===== config.mk =====
export PLATFORM = ihp-sg13g2
export DESIGN_NAME = uart_rx_fifo_tx_flat
export DESIGN_NICKNAME = d
export VERILOG_FILES = /design/src/rtl/uart_pkg.sv /design/src/rtl/uart_rx_fifo_tx_if.sv /design/src/rtl/uart_sync_fifo.sv /design/src/rtl/uart_rx_fifo_tx.sv /design/src/flat_wrapper.sv
export SDC_FILE = /design/constraint.sdc
export NUM_CORES = 1
export LEC_CHECK = 0
export ABC_AREA = 1
export BUFFER_PORTS_ARGS = -buffer_cell sg13g2_buf_2
export CELL_PAD_IN_SITES_DETAIL_PLACEMENT = 1
export CELL_PAD_IN_SITES_GLOBAL_PLACEMENT = 1
export CORE_ASPECT_RATIO = 0.75
export CORE_MARGIN = 20
export CORE_UTILIZATION = 45
export DETAILED_ROUTE_END_ITERATION = 8
export PLACE_DENSITY_LB_ADDON = 0.1
export SKIP_LAST_GASP = 1
export SYNTH_ARGS = -nofsm -noshare
export SYNTH_HDL_FRONTEND = slang
export SYNTH_SLANG_ARGS = --single-unit

===== constraint.sdc =====
create_clock -name clk -period 4.37 [get_ports clk]
set_clock_uncertainty 0.2 [all_clocks]
set_input_delay 0.874 -clock clk [delete_from_list [all_inputs] [get_ports clk]]
set_output_delay 0.874 -clock clk [all_outputs]
set_load 0.05 [all_outputs]

===== src/rtl/uart_pkg.sv =====
// Shared state encodings and baud constants for the UART receive/buffer/retransmit block.
package uart_pkg;

    typedef enum logic [2:0] {
        R_IDLE,
        R_START,
        R_DATA,
        R_STOP,
        R_BREAK
    } rx_state_t;

    typedef enum logic [1:0] {
        T_IDLE,
        T_START,
        T_DATA,
        T_STOP
    } tx_state_t;

    localparam int CLKS_PER_BIT_9600_12M = 1250;
    localparam int CLKS_PER_BIT_2400_12M = 5000;

endpackage


===== src/rtl/uart_rx_fifo_tx_if.sv =====
// Serial lines, status flags and receive data of uart_rx_fifo_tx; slave is the block side.
interface uart_rx_fifo_tx_if #(
    parameter int DATA_BITS  = 8,
    parameter int FIFO_DEPTH = 16
);
    localparam int NW = $clog2(FIFO_DEPTH) + 1;

    logic                 rx;
    logic                 ovf_clr;
    logic                 tx;
    logic                 rx_valid;
    logic [DATA_BITS-1:0] rx_data;
    logic                 frame_err;
    logic                 overflow;
    logic [NW-1:0]        fifo_count;
    logic                 busy_rx;
    logic                 busy_tx;
    logic                 idle;

    modport slave (
        input  rx, ovf_clr,
        output tx, rx_valid, rx_data, frame_err, overflow, fifo_count, busy_rx, busy_tx, idle
    );

    modport master (
        output rx, ovf_clr,
        input  tx, rx_valid, rx_data, frame_err, overflow, fifo_count, busy_rx, busy_tx, idle
    );

endinterface


===== src/rtl/uart_sync_fifo.sv =====
// Show-ahead synchronous FIFO; a push while full is accepted only when a pop frees the slot.
module uart_sync_fifo #(
    parameter int WIDTH = 8,
    parameter int DEPTH = 16
) (
    input  logic                     clk,
    input  logic                     rst,
    input  logic                     i_push,
    input  logic [WIDTH-1:0]         i_data,
    input  logic                     i_pop,
    output logic [WIDTH-1:0]         o_data,
    output logic                     o_full,
    output logic                     o_empty,
    output logic [$clog2(DEPTH):0]   o_count
);
    localparam int AW = $clog2(DEPTH);

    logic [WIDTH-1:0] r_mem [DEPTH];
    logic [AW-1:0]    r_wr_ptr;
    logic [AW-1:0]    r_rd_ptr;
    logic [AW:0]      r_count;
    logic             w_push;
    logic             w_pop;

    assign o_full  = (r_count == (AW+1)'(DEPTH));
    assign o_empty = (r_count == '0);
    assign o_count = r_count;
    assign o_data  = r_mem[r_rd_ptr];

    assign w_pop  = i_pop && !o_empty;
    assign w_push = i_push && (!o_full || w_pop);

    always_ff @(posedge clk) begin
        if (rst) begin
            r_wr_ptr <= '0;
            r_rd_ptr <= '0;
            r_count  <= '0;
        end else begin
            if (w_push) begin
                r_mem[r_wr_ptr] <= i_data;
                r_wr_ptr        <= r_wr_ptr + 1'b1;
            end
            if (w_pop) begin
                r_rd_ptr <= r_rd_ptr + 1'b1;
            end
            case ({w_push, w_pop})
                2'b10:   r_count <= r_count + 1'b1;
                2'b01:   r_count <= r_count - 1'b1;
                default: r_count <= r_count;
            endcase
        end
    end

endmodule


===== src/rtl/uart_rx_fifo_tx.sv =====
// UART receiver with start/stop validation, FIFO buffering and retransmission,
// optionally gated by an inter-frame idle detector for burst draining.
module uart_rx_fifo_tx
    import uart_pkg::*;
#(
    parameter int CLKS_PER_BIT = CLKS_PER_BIT_9600_12M,
    parameter int DATA_BITS    = 8,
    parameter int FIFO_DEPTH   = 16,
    parameter int IDLE_BITS    = 20,
    parameter int BURST        = 1
) (
    input  logic              clk,
    input  logic              rst,
    uart_rx_fifo_tx_if.slave  bus
);
    localparam int CW         = $clog2(CLKS_PER_BIT);
    localparam int BW         = $clog2(DATA_BITS);
    localparam int NW         = $clog2(FIFO_DEPTH) + 1;
    localparam int IDLE_LIMIT = IDLE_BITS * CLKS_PER_BIT;
    localparam int IW         = $clog2(IDLE_LIMIT + 1);

    localparam logic [CW-1:0] BIT_LAST  = CW'(CLKS_PER_BIT - 1);
    localparam logic [CW-1:0] HALF_LAST = CW'(CLKS_PER_BIT / 2 - 1);
    localparam logic [BW-1:0] DATA_LAST = BW'(DATA_BITS - 1);
    localparam logic [IW-1:0] IDLE_MAX  = IW'(IDLE_LIMIT);
    localparam logic [IW-1:0] IDLE_PRE  = IW'(IDLE_LIMIT - 1);

    logic                 r_sync1, r_sync2, w_rx_s;

    rx_state_t            r_rx_state, w_rx_state_n;
    logic [CW-1:0]        r_rx_clk, w_rx_clk_n;
    logic [BW-1:0]        r_rx_bit, w_rx_bit_n;
    logic [DATA_BITS-1:0] r_rx_shift, w_rx_shift_n;
    logic [DATA_BITS-1:0] r_rx_data;
    logic                 r_rx_valid, r_frame_err;
    logic                 w_rx_done, w_rx_ferr;

    logic [IW-1:0]        r_idle_cnt;
    logic                 r_idle;
    logic                 r_overflow;

    tx_state_t            r_tx_state, w_tx_state_n;
    logic [CW-1:0]        r_tx_clk, w_tx_clk_n;
    logic [BW-1:0]        r_tx_bit, w_tx_bit_n;
    logic [DATA_BITS-1:0] r_tx_shift, w_tx_shift_n;
    logic                 r_tx, w_tx_n;
    logic                 w_tx_en, w_pop;

    logic [DATA_BITS-1:0] w_fifo_data;
    logic                 w_fifo_full, w_fifo_empty, w_drop;
    logic [NW-1:0]        w_fifo_count;

    always_ff @(posedge clk) begin
        if (rst) begin
            r_sync1 <= 1'b1;
            r_sync2 <= 1'b1;
        end else begin
            r_sync1 <= bus.rx;
            r_sync2 <= r_sync1;
        end
    end
    assign w_rx_s = r_sync2;

    always_ff @(posedge clk) begin
        if (rst) begin
            r_rx_state  <= R_IDLE;
            r_rx_clk    <= '0;
            r_rx_bit    <= '0;
            r_rx_shift  <= '0;
            r_rx_data   <= '0;
            r_rx_valid  <= 1'b0;
            r_frame_err <= 1'b0;
        end else begin
            r_rx_state  <= w_rx_state_n;
            r_rx_clk    <= w_rx_clk_n;
            r_rx_bit    <= w_rx_bit_n;
            r_rx_shift  <= w_rx_shift_n;
            r_rx_valid  <= w_rx_done;
            r_frame_err <= w_rx_ferr;
            if (w_rx_done) begin
                r_rx_data <= r_rx_shift;
            end
        end
    end

    always_comb begin
        w_rx_state_n = r_rx_state;
        w_rx_clk_n   = r_rx_clk;
        w_rx_bit_n   = r_rx_bit;
        w_rx_shift_n = r_rx_shift;
        w_rx_done    = 1'b0;
        w_rx_ferr    = 1'b0;
        case (r_rx_state)
            R_IDLE: begin
                if (!w_rx_s) begin
                    w_rx_state_n = R_START;
                    w_rx_clk_n   = '0;
                    w_rx_bit_n   = '0;
                end
            end
            R_START: begin
                if (r_rx_clk == HALF_LAST) begin
                    w_rx_clk_n   = '0;
                    w_rx_state_n = w_rx_s ? R_IDLE : R_DATA;
                end else begin
                    w_rx_clk_n = r_rx_clk + 1'b1;
                end
            end
            R_DATA: begin
                if (r_rx_clk == BIT_LAST) begin
                    w_rx_clk_n   = '0;
                    w_rx_shift_n = {w_rx_s, r_rx_shift[DATA_BITS-1:1]};
                    if (r_rx_bit == DATA_LAST) begin
                        w_rx_state_n = R_STOP;
                    end else begin
                        w_rx_bit_n = r_rx_bit + 1'b1;
                    end
                end else begin
                    w_rx_clk_n = r_rx_clk + 1'b1;
                end
            end
            R_STOP: begin
                if (r_rx_clk == BIT_LAST) begin
                    w_rx_clk_n = '0;
                    if (w_rx_s) begin
                        w_rx_done    = 1'b1;
                        w_rx_state_n = R_IDLE;
                    end else begin
                        w_rx_ferr    = 1'b1;
                        w_rx_state_n = R_BREAK;
                    end
                end else begin
                    w_rx_clk_n = r_rx_clk + 1'b1;
                end
            end
            R_BREAK: begin
                if (w_rx_s) begin
                    w_rx_state_n = R_IDLE;
                end
            end
            default: w_rx_state_n = R_IDLE;
        endcase
    end

    // idle is registered from the same condition that keeps RX in R_IDLE, so it
    // drops on the very edge the receiver leaves R_IDLE.
    always_ff @(posedge clk) begin
        if (rst) begin
            r_idle_cnt <= '0;
            r_idle     <= 1'b0;
        end else if (r_rx_state == R_IDLE && w_rx_s) begin
            if (r_idle_cnt != IDLE_MAX) begin
                r_idle_cnt <= r_idle_cnt + 1'b1;
            end
            r_idle <= (r_idle_cnt >= IDLE_PRE);
        end else begin
            r_idle_cnt <= '0;
            r_idle     <= 1'b0;
        end
    end

    uart_sync_fifo #(
        .WIDTH (DATA_BITS),
        .DEPTH (FIFO_DEPTH)
    ) u_fifo (
        .clk     (clk),
        .rst     (rst),
        .i_push  (w_rx_done),
        .i_data  (r_rx_shift),
        .i_pop   (w_pop),
        .o_data  (w_fifo_data),
        .o_full  (w_fifo_full),
        .o_empty (w_fifo_empty),
        .o_count (w_fifo_count)
    );

    assign w_drop = w_rx_done && w_fifo_full && !w_pop;

    always_ff @(posedge clk) begin
        if (rst) begin
            r_overflow <= 1'b0;
        end else if (w_drop) begin
            r_overflow <= 1'b1;
        end else if (bus.ovf_clr) begin
            r_overflow <= 1'b0;
        end
    end

    assign w_tx_en = (BURST == 0) || r_idle;

    always_ff @(posedge clk) begin
        if (rst) begin
            r_tx_state <= T_IDLE;
            r_tx_clk   <= '0;
            r_tx_bit   <= '0;
            r_tx_shift <= '0;
            r_tx       <= 1'b1;
        end else begin
            r_tx_state <= w_tx_state_n;
            r_tx_clk   <= w_tx_clk_n;
            r_tx_bit   <= w_tx_bit_n;
            r_tx_shift <= w_tx_shift_n;
            r_tx       <= w_tx_n;
        end
    end

    always_comb begin
        w_tx_state_n = r_tx_state;
        w_tx_clk_n   = r_tx_clk;
        w_tx_bit_n   = r_tx_bit;
        w_tx_shift_n = r_tx_shift;
        w_pop        = 1'b0;
        case (r_tx_state)
            T_IDLE: begin
                if (w_tx_en && !w_fifo_empty) begin
                    w_pop        = 1'b1;
                    w_tx_shift_n = w_fifo_data;
                    w_tx_clk_n   = '0;
                    w_tx_bit_n   = '0;
                    w_tx_state_n = T_START;
                end
            end
            T_START: begin
                if (r_tx_clk == BIT_LAST) begin
                    w_tx_clk_n   = '0;
                    w_tx_state_n = T_DATA;
                end else begin
                    w_tx_clk_n = r_tx_clk + 1'b1;
                end
            end
            T_DATA: begin
                if (r_tx_clk == BIT_LAST) begin
                    w_tx_clk_n   = '0;
                    w_tx_shift_n = r_tx_shift >> 1;
                    if (r_tx_bit == DATA_LAST) begin
                        w_tx_state_n = T_STOP;
                    end else begin
                        w_tx_bit_n = r_tx_bit + 1'b1;
                    end
                end else begin
                    w_tx_clk_n = r_tx_clk + 1'b1;
                end
            end
            T_STOP: begin
                if (r_tx_clk == BIT_LAST) begin
                    w_tx_clk_n   = '0;
                    w_tx_state_n = T_IDLE;
                end else begin
                    w_tx_clk_n = r_tx_clk + 1'b1;
                end
            end
            default: w_tx_state_n = T_IDLE;
        endcase

        // Line level is registered from the next state so tx is glitch-free.
        w_tx_n = 1'b1;
        if (w_tx_state_n == T_START) begin
            w_tx_n = 1'b0;
        end else if (w_tx_state_n == T_DATA) begin
            w_tx_n = w_tx_shift_n[0];
        end
    end

    assign bus.tx         = r_tx;
    assign bus.rx_valid   = r_rx_valid;
    assign bus.rx_data    = r_rx_data;
    assign bus.frame_err  = r_frame_err;
    assign bus.overflow   = r_overflow;
    assign bus.fifo_count = w_fifo_count;
    assign bus.busy_rx    = (r_rx_state != R_IDLE);
    assign bus.busy_tx    = (r_tx_state != T_IDLE);
    assign bus.idle       = r_idle;

endmodule


===== src/flat_wrapper.sv =====
// flat-port wrapper written by rule: the top's interface ports become plain ports
module uart_rx_fifo_tx_flat import uart_pkg::*;
#(
    parameter int CLKS_PER_BIT = CLKS_PER_BIT_9600_12M,
    parameter int DATA_BITS    = 8,
    parameter int FIFO_DEPTH   = 16,
    parameter int IDLE_BITS    = 20,
    parameter int BURST        = 1
)
  (clk, rst, bus_rx, bus_ovf_clr, bus_tx, bus_rx_valid, bus_rx_data, bus_frame_err, bus_overflow, bus_fifo_count, bus_busy_rx, bus_busy_tx, bus_idle);
  uart_rx_fifo_tx_if #(.DATA_BITS(DATA_BITS), .FIFO_DEPTH(FIFO_DEPTH)) bus_i ();
  input  logic clk;
  input  logic rst;
  input wire logic [$bits(bus_i.rx)-1:0] bus_rx;
  input wire logic [$bits(bus_i.ovf_clr)-1:0] bus_ovf_clr;
  output wire logic [$bits(bus_i.tx)-1:0] bus_tx;
  output wire logic [$bits(bus_i.rx_valid)-1:0] bus_rx_valid;
  output wire logic [$bits(bus_i.rx_data)-1:0] bus_rx_data;
  output wire logic [$bits(bus_i.frame_err)-1:0] bus_frame_err;
  output wire logic [$bits(bus_i.overflow)-1:0] bus_overflow;
  output wire logic [$bits(bus_i.fifo_count)-1:0] bus_fifo_count;
  output wire logic [$bits(bus_i.busy_rx)-1:0] bus_busy_rx;
  output wire logic [$bits(bus_i.busy_tx)-1:0] bus_busy_tx;
  output wire logic [$bits(bus_i.idle)-1:0] bus_idle;
  assign bus_i.rx = bus_rx;
  assign bus_i.ovf_clr = bus_ovf_clr;
  assign bus_tx = bus_i.tx;
  assign bus_rx_valid = bus_i.rx_valid;
  assign bus_rx_data = bus_i.rx_data;
  assign bus_frame_err = bus_i.frame_err;
  assign bus_overflow = bus_i.overflow;
  assign bus_fifo_count = bus_i.fifo_count;
  assign bus_busy_rx = bus_i.busy_rx;
  assign bus_busy_tx = bus_i.busy_tx;
  assign bus_idle = bus_i.idle;
  uart_rx_fifo_tx #(.CLKS_PER_BIT(CLKS_PER_BIT), .DATA_BITS(DATA_BITS), .FIFO_DEPTH(FIFO_DEPTH), .IDLE_BITS(IDLE_BITS), .BURST(BURST)) u_core (.clk(clk), .rst(rst), .bus(bus_i));
endmodule

Word-level counts from Yosys, hierarchy flattened --
Memory sizes are Yosys's and may differ from the RTL's. A register that Yosys moved wholly into a read port is not among the register bits. Cells that the tools add are included.
Word-level totals: register bits after elaboration 92, bits in writable memories 128, bits of input ports 4, logic and storage cells 142, memories 1
Cells by class: add/subtract/negate cells 9, order comparisons 1, equality and inequality tests 28, muxes and demuxes 49, bitwise gates (word level) 3, reduce and logical (&&, ||, !) cells 30
Memories:
- u_core.u_fifo.r_mem | words 16, bits a word 8, rd ports 1, clocked after memory_dff 1, wr ports 1, line uart_sync_fifo.sv:18 | logic [WIDTH-1:0] r_mem [DEPTH];
Operators with widths (number):
- 11-bit 2-to-1 mux | 5
- 3-bit 2-to-1 mux | 13
- 11-bit one-hot mux with 3 select lines | 1
- 11-bit by 1-bit adder with 11-bit output, second input constant | 2
- 11-bit == test, second input constant | 2
- 11-bit one-hot mux with 2 select lines | 1
- 8-bit 2-to-1 mux | 2
- 8-bit one-hot mux with 2 select lines | 1
- 15-bit by 1-bit adder with 15-bit output, second input constant | 1
- 15-bit >= comparator, second input constant | 1
- 15-bit inequality test, second input constant | 1
- 3-bit one-hot mux with 5 select lines | 1
- 2-bit by 1-bit inequality test with 1-bit output, second input constant | 7
- 1-bit 2-to-1 mux | 13
- 2-bit 2-to-1 mux | 6
- 3-bit one-hot mux with 2 select lines | 2
- 11-bit by 10-bit == test with 1-bit output, second input constant | 1
- 5-bit one-hot mux with 2 select lines | 1
- 2-bit nonzero test | 5
- 3-bit == test, second input constant | 3
- 4-bit by 1-bit adder with 4-bit output, second input constant | 2
- 2-bit == test, second input constant | 4
- 4-bit 2-to-1 mux | 2
- 2-bit one-hot mux with 4 select lines | 1
- other kinds (22) | 42

Longest topological paths before layout --
depth after elaboration 11, gate-level depth with buffers 16, mapped depth without buffers 15

Hierarchy --
From an unflattened synthesis, not the netlist that was laid out.
Unflattened totals: cell total of the unflattened synthesis 1266, area total of the unflattened synthesis 19932.4 um^2
By module, submodules not included:
- uart_sync_fifo | instances 1, cells each 813, area an instance 12976.4 um^2, sequential area each 7103.4 um^2
- uart_rx_fifo_tx | instances 1, cells each 453, area an instance 6956.0 um^2, sequential area each 3870.1 um^2

Least setup slack after synthesis --
No wires, ideal clock.
path type in2reg, start input rst, end register u_core.r_idle_cnt[10], setup time 0.130 ns, arrival 1.529 ns, setup slack 2.511 ns, cell stages on the path 5, path through buf_1 -> inv_1 -> nand2_1 -> buf_1 -> nor3_1
On the way: cells in the longest elaborated chain, start to end 1
RTL lines:
- from (decl) | line flat_wrapper.sv:13 | input logic rst;
- 2-bit OR reduction (no source line)
- to (signal assigned) | line uart_rx_fifo_tx.sv:153 | r_idle_cnt <= r_idle_cnt + 1'b1;
- to (decl) | line uart_rx_fifo_tx.sv:38 | logic [IW-1:0] r_idle_cnt;
Every way passes these cells. A chain may end at the register's enable or synchronous reset.

Worst setup path after layout --
start register u_core.r_rx_clk[7], end memory u_core.u_fifo.r_mem[4][4]
On the way: cells in the longest elaborated chain, start to end 7
RTL lines:
- from (decl) | line uart_rx_fifo_tx.sv:31 | logic [CW-1:0] r_rx_clk, w_rx_clk_n;
- from (signal assigned) | line uart_rx_fifo_tx.sv:75 | r_rx_clk <= w_rx_clk_n;
- 11-bit == test | line uart_rx_fifo_tx.sv:123 | if (r_rx_clk == BIT_LAST) begin
- 1-bit 2-to-1 mux | line uart_rx_fifo_tx.sv:123
- 1-bit 2-to-1 mux | line uart_rx_fifo_tx.sv:93 | case (r_rx_state)
- 1-bit logical AND | line uart_sync_fifo.sv:31 | assign w_push = i_push && (!o_full || w_pop);
- 1-bit 2-to-1 mux | line uart_sync_fifo.sv:39 | if (w_push) begin
- 1-bit 2-to-1 mux | line uart_sync_fifo.sv:34 | if (rst) begin
- 1-bit 2-to-1 mux (implied by the code) | line uart_sync_fifo.sv:40 | r_mem[r_wr_ptr] <= i_data;
- to (decl) | line uart_sync_fifo.sv:18
Every way passes these cells.

==> impl_metrics.json <==
{
  "ioPinCount": 24,
  "slew_violations": 0,
  "netlist_top_cells_area": "dfrbpq_1 (55%), o21ai_1 (10%), nand2_1 (6.6%)",
  "hold_class": "flip-flop to flip-flop",
  "path_clk_slew_ns": 0.03,
  "required_ns": 4.35,
  "htreeDepth": 2,
  "drv_fanout": 0,
  "synth-seq-cells": 224,
  "yosysTopAreaCellShare_pct": 55.05,
  "tns_ns": 0,
  "insertion_delay_ns": 0.30,
  "power_frac_seq_pct": 61.9,
  "avgSynthCellArea_um2": 15.60,
  "numCtsBuffers": 33,
  "layout_worst_path_cycle_share_pct": 53.63,
  "core_um2": 43060,
  "clock-sinks": 224,
  "drcViolationCount": 0,
  "num_vias": 8883,
  "place_congestion": 0.4840,
  "slew_headroom_pct": 82.73,
  "die_y_um": 222.3,
  "cp_data_arrival_time_ns": 2.32,
  "gr-usage-all-layers_pct": 8.275,
  "hold_viol_final": 0,
  "antenna_cells": 0,
  "p_leak_uw": 1.206,
  "dp_cells": 1541,
  "start_kind": "flip-flop",
  "ys_seq_area_share_pct": 55.05,
  "clkPwrFrac_pct": 35.0,
  "synth_area_um2": 19930,
  "grt_antenna_before_repair": 0,
  "portBuffers": 23,
  "cap_violations": 0,
  "ant_nets": 0,
  "area_growth_pct": 15.19,
  "root_buffer": "buf_8",
  "dpl.hpwl_mm": 30.19,
  "drtIter0Drc": 329,
  "die_area_um2": 62910,
  "nets": 1580,
  "syn_inst": 1278,
  "first_global_vias": 9612,
  "pwr-share-comb_pct": 3.0,
  "final_cells": 1574,
  "grt_overflow": 0,
  "synth_warnings": 1,
  "p_per_area_nw_per_um2": 197.9,
  "wl_per_cell_um": 24.77,
  "irDropWorstVdd_v": 0.01259,
  "cts_max_path_buffers": 3,
  "fmax_mhz": 426.7,
  "die_w_um": 283.0,
  "post-route-min-period_ns": 2.344,
  "drive_gt1_share_pct": 5.019,
  "ctsResizeCount": 0,
  "ctsHoldBuffers": 0,
  "endpoint_kind": "flip-flop",
  "avgViaCountPerCell": 5.644,
  "wirelength_mm": 38.99,
  "internal_power_uw": 3843,
  "synthDistinctLibCells": 34,
  "grt_pass1_wl_mm": 62.35,
  "tritoncts": "built",
  "swShare_pct": 15.40,
  "final_cell_mix": "o21ai_1 (225), dfrbpq_1 (224), tiehi (224)",
  "worst_pin_slew_ns": 0.4329,
  "p_sw_uw": 699.6,
  "grt_max_degree": 9,
  "yosysTopAreaCell": "dfrbpq_1",
  "std_cell_rows": 47,
  "start_util_pct": 46.29,
  "crit_fanout": 8,
  "final_common_cell": "o21ai_1",
  "status": "complete, no violations",
  "setup_violations": 0,
  "tap_cells": 0,
  "rsz0062_at_grt": "no",
  "critPathKind": "flip-flop to flip-flop",
  "post-cts-setup-buffers": 0,
  "drt_pre_antenna_iters": 4
}
[cell usage after synthesis]
| cell | n |
|---|---|
| nor4_2 | 1 |
| nand2b_1 | 15 |
| nor3_2 | 3 |
| inv_4 | 2 |
| buf_4 | 20 |
| and3_1 | 1 |
| or4_1 | 1 |
| and4_1 | 1 |
| nor2b_2 | 1 |
| buf_8 | 9 |
| buf_1 | 45 |
| nand2_2 | 6 |
| nand3b_1 | 1 |
| nor2_2 | 7 |
| nand2_1 | 180 |
| a21oi_1 | 119 |
| nor2_1 | 71 |
| nand3_1 | 94 |
| o21ai_1 | 225 |
| nor4_1 | 6 |
| a22oi_1 | 9 |
| inv_1 | 139 |
| xor2_1 | 1 |
| xnor2_1 | 8 |
| nor3_1 | 46 |
| tiehi | 1 |
| a221oi_1 | 3 |
| inv_2 | 3 |
| buf_2 | 10 |
| nand4_1 | 7 |
| a21o_1 | 5 |
| dfrbpq_1 | 224 |
| nor2b_1 | 12 |
| and2_1 | 2 |
[cells by family (layout without fill, tap and decap cells)]
group / count (synthesis) / count (layout) / synth area share [%]
AO/OA/AOI/OAI: 361 / 361 / 16.68
XOR/XNOR: 9 / 9 / 0.6554
buffers and inverters: 228 / 301 / 8.629
flip-flops: 224 / 224 / 55.05
other: 1 / 224 / 0.03641
AND/OR/NAND/NOR: 455 / 455 / 18.94
[power by group through the flow]
stage	Combinational, µW	Clock, µW	Sequential [µW]
2_1_floorplan	103	0	2830
3_3_place_gp	131	0	2840
3_5_place_dp	134	0	2840
4_1_cts	135	1610	2810
5_1_grt	161	1680	2810
6_report	138	1590	2810
[area by class of cell]
| type | count | area, µm² |
|---|---|---|
| Fill cell | 2933 | 20100 |
| Sequential cell | 224 | 10970 |
| Multi-Input combinational cell | 825 | 7232 |
| Tie cell | 224 | 1626 |
| Clock buffer | 33 | 1388 |
| Timing Repair Buffer | 124 | 941.7 |
| Inverter | 144 | 800.2 |
[routing by layer]
layer | vias to the layer above | routed length [µm] | track usage (%)
Metal5 | - | 18 | 0
Metal4 | 4 | 341 | 0.02803
Metal3 | 76 | 19040 | 14.70
Metal2 | 4008 | 19590 | 18.79
Metal1 | 4795 | - | -
[registers in the layout, summed over array words and instances, names as in the netlist, 2 cells and up, named ones only]
name	flops
u_core.u_fifo.r_mem	128
u_core.bus.rx_data	8
u_core.r_rx_shift	8
u_core.r_tx_state	2
u_core.r_rx_clk	11
u_core.r_idle_cnt	15
u_core.u_fifo.r_wr_ptr	4
u_core.u_fifo.r_rd_ptr	4
u_core.r_tx_shift	8
u_core.r_rx_state	3
u_core.r_rx_bit	3
u_core.u_fifo.o_count	5
u_core.r_tx_clk	11
u_core.r_tx_bit	3
[worst max-delay path, cell delays in order, from the launching register on]
cell	delay, ns
dfrbpq_1	0.22
inv_1	0.07
nor3_1	0.23
nand3_1	0.31
inv_4	0.09
nand2_2	0.08
nor3_2	0.23
nand3_1	0.31
buf_1	0.20
buf_1	0.17
nand2_1	0.06
o21ai_1	0.04
[stage by stage]
step	power (µW)	area [µm²]	hold WS, ns	worst slack (ns)	utilization (%)
after detailed placement	2972	21570	0.07153	1.907	50.09
after global routing	4655	22960	0.09055	1.816	53.32
after floorplan	2935	21550	0.05201	2.511	-
final	4543	22960	0.07681	2.026	53.32
after global placement	2968	21570	0.06682	1.955	50.09
after CTS	4561	22960	0.07899	2.052	53.32
[path summary, 6_finish.rpt]
path              cells after the start  slack, ns                  from                   endpoint
hold / removal                        1       0.08  u_core.r_idle_cnt[0]       u_core.r_idle_cnt[0]
hold reg to reg                       1       0.08  u_core.r_idle_cnt[0]       u_core.r_idle_cnt[0]
setup / recovery                     11       2.03    u_core.r_rx_clk[7]  u_core.u_fifo.r_mem[4][4]
setup reg to reg                     11       2.03    u_core.r_rx_clk[7]  u_core.u_fifo.r_mem[4][4]
No activity file was read; power rests on OpenSTA's default activity.
